$ cat config.mk
export PLATFORM = ihp-sg13g2
export DESIGN_NAME = alu_cmd_sequencer
export DESIGN_NICKNAME = d
export VERILOG_FILES = /design/src/rtl/alu_pkg.sv /design/src/rtl/alu_cmd_fifo.sv /design/src/rtl/alu_cmd_sequencer.sv
export SDC_FILE = /design/constraint.sdc
export NUM_CORES = 1
export LEC_CHECK = 0
export BUFFER_PORTS_ARGS = -buffer_cell sg13g2_buf_2
export CORE_MARGIN = 20
export CORE_UTILIZATION = 49
export CTS_CLUSTER_SIZE = 7
export DETAILED_ROUTE_END_ITERATION = 12
export PLACE_DENSITY = 0.77
export SETUP_SLACK_MARGIN = 0.3
export SLEW_MARGIN = 10
export SYNTH_ARGS = -nofsm -noshare
export SYNTH_HDL_FRONTEND = slang
export SYNTH_SLANG_ARGS = --single-unit
$ cat constraint.sdc
create_clock -name clk -period 1.4 [get_ports clk]
set_clock_uncertainty 0.2 [all_clocks]
set_input_delay 0.07 -clock clk [delete_from_list [all_inputs] [get_ports clk]]
set_output_delay 0.07 -clock clk [all_outputs]
set_load 0.01 [all_outputs]
$ cat src/rtl/alu_pkg.sv
// Shared types and widths for the ALU command sequencer and its command FIFO.
package alu_pkg;

  localparam int CODE_W = 4;
  localparam int ANS_W  = 4;

  typedef enum logic [1:0] {
    IDLE,
    DRIVE,
    HOLD
  } state_e;

  typedef struct packed {
    logic              a;
    logic              b;
    logic [CODE_W-1:0] code;
  } cmd_t;

endpackage

$ cat src/rtl/alu_cmd_fifo.sv
// Synchronous command FIFO: single clock, power-of-two depth, head visible
// combinationally, pointers wrap naturally at DEPTH.
module alu_cmd_fifo
  import alu_pkg::*;
#(
  parameter int DEPTH = 4
) (
  input  logic clk,
  input  logic rst,
  input  logic push,
  input  logic pop,
  input  cmd_t push_data,
  output cmd_t head,
  output logic full,
  output logic empty
);

  localparam int PTR_W = $clog2(DEPTH);
  localparam int CNT_W = PTR_W + 1;

  cmd_t             mem_q [DEPTH];
  logic [PTR_W-1:0] wr_ptr_q, wr_ptr_d;
  logic [PTR_W-1:0] rd_ptr_q, rd_ptr_d;
  logic [CNT_W-1:0] count_q, count_d;

  always_comb begin
    wr_ptr_d = wr_ptr_q;
    rd_ptr_d = rd_ptr_q;
    count_d  = count_q;
    if (push) wr_ptr_d = wr_ptr_q + PTR_W'(1);
    if (pop)  rd_ptr_d = rd_ptr_q + PTR_W'(1);
    case ({push, pop})
      2'b10:   count_d = count_q + CNT_W'(1);
      2'b01:   count_d = count_q - CNT_W'(1);
      default: count_d = count_q;
    endcase
  end

  // NOTE: sequential state uses non-blocking assignments so every flop
  // samples the pre-edge value of every other flop.
  always_ff @(posedge clk) begin
    if (rst) begin
      wr_ptr_q <= '0;
      rd_ptr_q <= '0;
      count_q  <= '0;
    end else begin
      wr_ptr_q <= wr_ptr_d;
      rd_ptr_q <= rd_ptr_d;
      count_q  <= count_d;
    end
  end

  // NOTE: storage is deliberately not reset; an entry is only read after it
  // has been written, and leaving it out keeps the array a plain RAM.
  always_ff @(posedge clk) begin
    if (push) mem_q[wr_ptr_q] <= push_data;
  end

  assign head  = mem_q[rd_ptr_q];
  assign full  = (count_q == CNT_W'(DEPTH));
  assign empty = (count_q == '0);

endmodule

$ cat src/rtl/alu_cmd_sequencer.sv
// Queues ALU commands, drives them to an external ALU one at a time, and
// presents each captured result through a valid/ready handshake.
module alu_cmd_sequencer
  import alu_pkg::*;
#(
  parameter int FIFO_DEPTH = 4
) (
  input  logic              clk,
  input  logic              rst,
  input  logic              cmd_valid,
  output logic              cmd_ready,
  input  logic              cmd_a,
  input  logic              cmd_b,
  input  logic [CODE_W-1:0] cmd_code,
  output logic              alu_a,
  output logic              alu_b,
  output logic [CODE_W-1:0] alu_code,
  input  logic [ANS_W-1:0]  alu_ans,
  output logic              res_valid,
  input  logic              res_ready,
  output logic [ANS_W-1:0]  res_data,
  output logic [CODE_W-1:0] res_code,
  output logic [7:0]        op_count
);

  state_e            state_q, state_d;
  cmd_t              alu_q, alu_d;
  logic              res_valid_q, res_valid_d;
  logic [ANS_W-1:0]  res_data_q, res_data_d;
  logic [CODE_W-1:0] res_code_q, res_code_d;
  logic [7:0]        op_count_q, op_count_d;

  cmd_t fifo_head;
  cmd_t push_data;
  logic fifo_full;
  logic fifo_empty;
  logic push;
  logic pop;

  assign push_data = '{a: cmd_a, b: cmd_b, code: cmd_code};
  assign cmd_ready = !fifo_full;
  assign push      = cmd_valid && cmd_ready;

  alu_cmd_fifo #(
    .DEPTH(FIFO_DEPTH)
  ) u_fifo (
    .clk      (clk),
    .rst      (rst),
    .push     (push),
    .pop      (pop),
    .push_data(push_data),
    .head     (fifo_head),
    .full     (fifo_full),
    .empty    (fifo_empty)
  );

  // NOTE: every signal written here gets a default first, so no path through
  // the case statement can leave one unassigned and infer a latch.
  always_comb begin
    state_d     = state_q;
    alu_d       = alu_q;
    res_valid_d = res_valid_q;
    res_data_d  = res_data_q;
    res_code_d  = res_code_q;
    op_count_d  = op_count_q;
    pop         = 1'b0;
    case (state_q)
      IDLE: begin
        if (!fifo_empty) begin
          alu_d   = fifo_head;
          state_d = DRIVE;
        end
      end
      DRIVE: begin
        res_data_d  = alu_ans;
        res_code_d  = alu_q.code;
        res_valid_d = 1'b1;
        pop         = 1'b1;
        state_d     = HOLD;
      end
      HOLD: begin
        if (res_ready) begin
          op_count_d  = op_count_q + 8'd1;
          res_valid_d = 1'b0;
          // A push landing on an empty FIFO at this edge becomes the head.
          if (!fifo_empty) begin
            alu_d   = fifo_head;
            state_d = DRIVE;
          end else if (push) begin
            alu_d   = push_data;
            state_d = DRIVE;
          end else begin
            state_d = IDLE;
          end
        end
      end
      default: state_d = IDLE;
    endcase
  end

  always_ff @(posedge clk) begin
    if (rst) begin
      state_q     <= IDLE;
      alu_q       <= '0;
      res_valid_q <= 1'b0;
      res_data_q  <= '0;
      res_code_q  <= '0;
      op_count_q  <= '0;
    end else begin
      state_q     <= state_d;
      alu_q       <= alu_d;
      res_valid_q <= res_valid_d;
      res_data_q  <= res_data_d;
      res_code_q  <= res_code_d;
      op_count_q  <= op_count_d;
    end
  end

  assign alu_a     = alu_q.a;
  assign alu_b     = alu_q.b;
  assign alu_code  = alu_q.code;
  assign res_valid = res_valid_q;
  assign res_data  = res_data_q;
  assign res_code  = res_code_q;
  assign op_count  = op_count_q;

endmodule
==> out/qor.yml, run 1 <==
power.density_nw_per_um2: 904
core_um2: 9950
die_x_um: 141
max_cap_viol_count: 0
cts_tree: "built"
post_drt_wl_per_cell_um: 24.4
numCtsBuffers: 17
num_io_pins: 38
synth.most_common_cell: "dfrbpq_1"
grt_pass1_vias: 2268
busiest_layer: "Metal2"
grtUsagemetal2_pct: 19.2
drc: 0
hold_path_class: "primary input to flip-flop"
critPathMaxFanout: 5
drv_fanout: 1
track_usage_pct: 6.95
htreeDepth: 4
min-delay-start: "alu_ans[2]"
antenna_found_initial: 0
slew_viol_final: 0
crit_top_cell: "buf_1"
rsz0062_at_grt: "yes"
first_pass_iters: 4
ir_worst_vdd_v: 0.00700
yosysSeqAreaShare_pct: 56.3
place_area_um2: 5780
tap_cells: 0
design_area_um2: 7040
synth_top_area_share_pct: 56.3
vias: 2271
crit_required_ps: 1400
fp-row-count: 26
finalSetupTns_ps: 0
nets: 420
tightest_slew_ps: 218
place.gp.congestion: 0.485
io_buffers: 37
end_kind: "flip-flop"
crit_arrival_ps: 1190
setup_viol: 0
worst-setup-path-type: "flip-flop to flip-flop"
antenna_cells: 0
grt-ovfl-total: 0
ys_ff_latch: 58
fmax_ghz: 0.838
finalPower_mw: 6.36
cpPeakStageDelay_ps: 210
status: "finished, violations left"
die_h_um: 141
period_minus_slack_ps: 1190
synthTopCellsByCount: "dfrbpq_1 (58), mux2_1 (24), nand2_1 (22), o21ai_1 (17)"
synthToLayoutAreaGrowth_pct: 39.5
synthTopCellsByArea: "dfrbpq_1 (56%), mux2_1 (8.6%), mux4_1 (4.5%), xnor2_1 (3.5%), nand2_1 (3.2%)"
hold_violations: 0
yosysWarnings: 1
dp_hpwl_um: 6550
vias_per_cell: 5.42
cts_root_buf: "buf_4"
r2r-start: "state_q[1]"
utilization_pct: 70.7
dp_cells: 343
drt-total-wl_um: 10200
netlist_area_um2: 5040
fin_cells: 419
clkTransAtPathRegs_ps: 30
violations: "max-fanout violations"
cp_slowest_cell: "dfrbpq_2"
synth_largest_area_cell: "dfrbpq_1"
grt.metal3_usage_pct: 9.72
dieArea_um2: 20000
path_cells: "buf_8 -> buf_1 -> nor2b_2 -> buf_1 -> nand2_1 -> xor2_1 -> nor2_1"
start_util_pct: 50.7
drt_iter0_drc: 150
synthesis.instances: 244
detail-route-antenna-nets: 0
startpoint: "state_q[1]"
worstSkewPairLatency_ps: 330
start_kind: "flip-flop"
p_leak_nw: 245
synth_cell_types: 35
post-route-period-util_pct: 85.2
grt_util_metal4_pct: 0.118
drive_gt1_share_pct: 27.2
cts_max_path_buffers: 2
relSlewSlack_pct: 91.3
clock-sinks: 58
num-fill-cells: 411
syn_avg_cell_area_um2: 20.7
synth-main-ff-cell: "dfrbpq_1"
grt_max_degree: 17
grt_pass1_wl_um: 14900
[worst max-delay path: cells and delay by family, from the launching register on]
family	cells	cell delay, ps
flops	1	210
buf+inv	3	290
xor+xnor	1	100
simple gates	3	260
[per-layer routing]
layer / up-vias / part of all wire, % / wire length, um
Metal1: 1188 / - / -
Metal2: 1019 / 60 / 6090
Metal3: 62 / 38 / 3890
Metal4: 2 / 2.4 / 245
Metal5: - / 0.11 / 11
[cell usage in the layout, fill, tap and decap left out]
cell type	n
xor2_1	1
o21ai_1	17
mux4_1	6
nor2b_2	2
dfrbpq_2	10
buf_4	5
nand3_1	12
nand2_2	5
a221oi_1	2
mux2_1	24
inv_2	1
nor4_2	4
and3_1	2
dfrbpq_1	48
nor3_2	5
dlygate4sd3_1	13
or3_2	1
a21oi_1	10
nor2_2	1
inv_1	13
buf_2	45
nand3b_1	3
xnor2_1	12
tiehi	58
or3_1	1
a21oi_2	5
and2_1	2
buf_8	27
nor2_1	14
nor3_1	2
nand2b_2	2
dlygate4sd2_1	1
and4_2	1
nand2_1	18
nand4_1	2
buf_1	35
a21o_1	1
nor2b_1	8
[worst paths after layout]
| check | end | slack, ps | depth (start not counted) |
|---|---|---|---|
| worst min-delay path | res_data[2] | 90 | 4 |
| worst max-delay path | u_fifo.rd_ptr_q[1] | 210 | 7 |
| worst min register to register | res_data[2] | 90 | 2 |
| worst max register to register | u_fifo.rd_ptr_q[1] | 210 | 7 |
[stage by stage]
| stage | setup slack [ps] | hold slack [ps] |
|---|---|---|
| floorplan | 225 | -24.8 |
| global placement | 127 | 43.0 |
| detailed placement | 105 | 46.4 |
| CTS | 263 | 77.7 |
| global route | 145 | 54.0 |
| finish | 207 | 88.0 |
[timing repair]
| action | CTS | global route |
|---|---|---|
| pin swaps | 12 | 11 |
| setup buffers | 15 | 15 |
| gates cloned | 0 | 0 |
| resized for setup | 27 | 21 |
| endpoints found under the setup margin | 44 | 36 |
| hold buffers | 14 | 0 |
| endpoints found under the hold margin | 51 | 0 |
[power breakdown]
group          internal, mW  switching [mW]
Sequential             2.96           0.228
Clock                 0.944           0.497
Combinational         0.970           0.764
Total                  4.87            1.49
[cells by family after synthesis]
| logic type | Yosys count | share of synthesized area (%) |
|---|---|---|
| AO/OA/AOI/OAI | 35 | 6.58 |
| XOR/XNOR | 13 | 3.74 |
| buffers and inverters | 22 | 4.68 |
| flip-flops | 58 | 56.3 |
| multiplexers | 30 | 13.2 |
| other | 1 | 0.144 |
| AND/OR/NAND/NOR | 85 | 15.4 |
[area by class of cell]
type | count | area [um^2] | area share [%]
Clock buffer | 26 | 457 | 6.50
Clock inverter | 6 | 32.7 | 0.464
Inverter | 8 | 45.4 | 0.645
Multi-Input combinational cell | 163 | 2080 | 29.6
Sequential cell | 58 | 2860 | 40.6
Tie cell | 58 | 421 | 5.98
Timing Repair Buffer | 100 | 1140 | 16.2
[state kept, by name, summed over array words and instances (netlist names), named ones only]
name,flops
res_valid,1
u_fifo.count_q,3
u_fifo.mem_q,24
res_code,4
alu_code,4
state_q,2
res_data,4
alu_b,1
alu_a,1
op_count,8
u_fifo.rd_ptr_q,2
u_fifo.wr_ptr_q,2
Note: power is estimated with default switching activity, not from simulation.
==> run 2: changes to the inputs <==
==> constraint.sdc (replaced) <==
create_clock -name clk -period 1.13 [get_ports clk]
set_clock_uncertainty 0.2 [all_clocks]
set_input_delay 0.0565 -clock clk [delete_from_list [all_inputs] [get_ports clk]]
set_output_delay 0.0565 -clock clk [all_outputs]
set_load 0.01 [all_outputs]
==> run 2 against run 1 <==
Compared with the run above: the run ends with negative hold slack, max-fanout violations, negative setup slack unresolved; core utilization up 4.6 points; via count up 2.9%; register-to-register slack worse by 230 ps; combinational power up 42%; global-route usage up 0.40 points; clock power up 26%; die area unchanged; non-clock buffer count up 21; design area up 6.6%; sequential power up 24%; first-iteration DRC count down 18%; critical path type is now flip-flop to output port; critical endpoint is now cmd_ready.
==> out/qor.yml, run 2 (synthesis gave the netlist of run 1 again) <==
rrSetupSlack_ps: -20  # was 210 ps
fmax_ghz: 0.861
hold_path_class: "primary input to flip-flop"  # unchanged
design_area_um2: 7500  # was 7040 um^2
drv_fanout: 1  # unchanged
max_flop_register: "u_fifo.mem_q"  # unchanged
tap_cells: 0  # unchanged
startpoint: "u_fifo.count_q[1]"  # was state_q[1]
violations: "negative hold slack, max-fanout violations, negative setup slack"  # was max-fanout violations
crit_required_ps: 870  # was 1400 ps
regArea_um2: 2880  # was 2860 um^2
die_x_um: 141  # unchanged
cp_slowest_cell: "dfrbpq_2"  # unchanged
critPathMaxFanout: 4  # was 5
multiInputGateArea_um2: 2140  # was 2080 um^2
place.gp.congestion: 0.472  # was 0.485
fin_cells: 440  # was 419
post_drt_wl_per_cell_um: 23.2  # was 24.4 um
vias_per_cell: 5.31  # was 5.42
vias: 2337  # was 2,271
holdWs_ps: -267  # was 88.0 ps
drive_gt1_share_pct: 31.8  # was 27.2%
nets: 441  # was 420
status: "finished, violations left"  # unchanged
core_um2: 9950  # unchanged
ir_worst_vdd_v: 0.0113  # was 0.00700 V
critPathTopFamily: "flip-flops"  # was buffers and inverters
grt_pass1_wl_um: 16000  # was 14,900 um
end_kind: "output port"  # was flip-flop
final_cell_mix: "tiehi (58), buf_1 (55), buf_8 (43)"  # was tiehi (58), dfrbpq_1 (48), buf_2 (45)
dp_hpwl_um: 6610  # was 6550 um
min-delay-start: "rst"  # was alu_ans[2]
place_area_um2: 6090  # was 5780 um^2
cpPeakStageDelay_ps: 200  # was 210 ps
drt-total-wl_um: 10200  # about the same
num_io_pins: 38  # unchanged
tightest_slew_ps: 253  # was 218 ps
hold_violations: 23  # was 0
largest_register_ffs: 24  # unchanged
cts_tree: "built"  # unchanged
grt-ovfl-total: 0  # unchanged
max_cap_viol_count: 0  # unchanged
final_common_cell: "tiehi"  # unchanged
worstSkewPairLatency_ps: 330  # about the same
power.density_nw_per_um2: 1100  # was 904 nW/um^2
setup_viol: 6  # was 0
die_h_um: 141  # unchanged
start_kind: "flip-flop"  # unchanged
cts_max_path_buffers: 2  # unchanged
drt_iter0_drc: 123  # was 150
timing.critical_path.buf_inv: 2  # was 3
antenna_found_initial: 0  # unchanged
r2r-start: "state_q[1]"  # unchanged
utilization_pct: 75.3  # was 70.7%
cts_root_buf: "buf_4"  # unchanged
htreeDepth: 4  # unchanged
numCtsBuffers: 17  # unchanged
io_buffers: 37  # unchanged
start_util_pct: 50.7  # unchanged
rsz0062_at_grt: "yes"  # unchanged
first_pass_iters: 4  # unchanged
timing.final.ws_setup_ps: -31.4  # was 207 ps
synthToLayoutAreaGrowth_pct: 48.7  # was 39.5%
detail-route-antenna-nets: 0  # unchanged
crit_top_cell: "buf_2"  # was buf_1
crit_arrival_ps: 900  # was 1190 ps
period_minus_slack_ps: 1160
worst-setup-path-type: "flip-flop to output port"  # was flip-flop to flip-flop
num-fill-cells: 385  # was 411
path_cells: "nor2_2 -> buf_2 -> nand2_2 -> buf_2"  # was buf_8 -> buf_1 -> nor2b_2 -> buf_1 -> nand2_1 -> xor2_1 -> nor2_1
dp_cells: 360  # was 343
antenna_cells: 0  # unchanged
grt_max_degree: 17  # unchanged
post-route-period-util_pct: 103
slew_viol_final: 0  # unchanged
relSlewSlack_pct: 89.9  # was 91.3%
pre_cts_slack_ps: -50.9  # was 105 ps
fp-row-count: 26  # unchanged
dieArea_um2: 20000  # unchanged
clkTransAtPathRegs_ps: 30  # about the same
drc: 0  # unchanged
grt_pass1_vias: 2371  # was 2,268
p_leak_nw: 226  # was 245 nW
clock-sinks: 58  # unchanged
track_usage_pct: 7.34  # was 6.95%
run 2: metal layers:
| metal | share of wire, % | global-route usage (%) | up-vias | routed length, um |
|---|---|---|---|---|
| Metal3 | 38 | 9.97 | 63 | 3910 |
| Metal2 | 59 | 20.8 | 1049 | 5980 |
| Metal1 | - | - | 1225 | - |
| Metal5 | 0 | 0 | - | 0 |
| Metal4 | 3.2 | 0 | 0 | 325 |
run 2: report_power, final:
part           switching, mW  internal (mW)
Sequential             0.277           3.68
Clock                  0.641           1.17
Combinational           1.01           1.44
run 2: worst reg2reg max path, delay by kind of cell (launching register included):
kind | cells | stage delay (ps)
AND/OR/NAND/NOR | 3 | 310
buffers and inverters | 2 | 210
flip-flops | 1 | 200
XOR/XNOR | 1 | 110
run 2: final cells by class:
| class | instances | share of cell area, % |
|---|---|---|
| Multi-Input combinational cell | 163 | 28.5 |
| Tie cell | 58 | 5.61 |
| Inverter | 8 | 0.605 |
| Sequential cell | 58 | 38.4 |
| Timing Repair Buffer | 121 | 20.3 |
| Clock inverter | 6 | 0.436 |
| Clock buffer | 26 | 6.10 |
run 2: repair_timing:
action	4_1_cts	5_1_grt
hold buffers	12	3
hold endpoints to repair	58	26
resized for setup	50	14
endpoints found under the setup margin	82	82
setup buffers	23	11
pin swaps	21	9
run 2: worst paths after layout:
check | endpoint | depth (start not counted)
setup / recovery | cmd_ready | 4
hold / removal | state_q[1] | 2
setup reg to reg | op_count[6] | 6
hold reg to reg | u_fifo.mem_q[1][4] | 1
run 2: metrics by stage:
stage / power [mW] / TNS (ps)
2_1_floorplan: 5.35 / -439
3_3_place_gp: 5.73 / -9.02
3_5_place_dp: 5.80 / -279
4_1_cts: 8.08 / -19.3
5_1_grt: 8.55 / -1230
6_report: 8.22 / -84.5
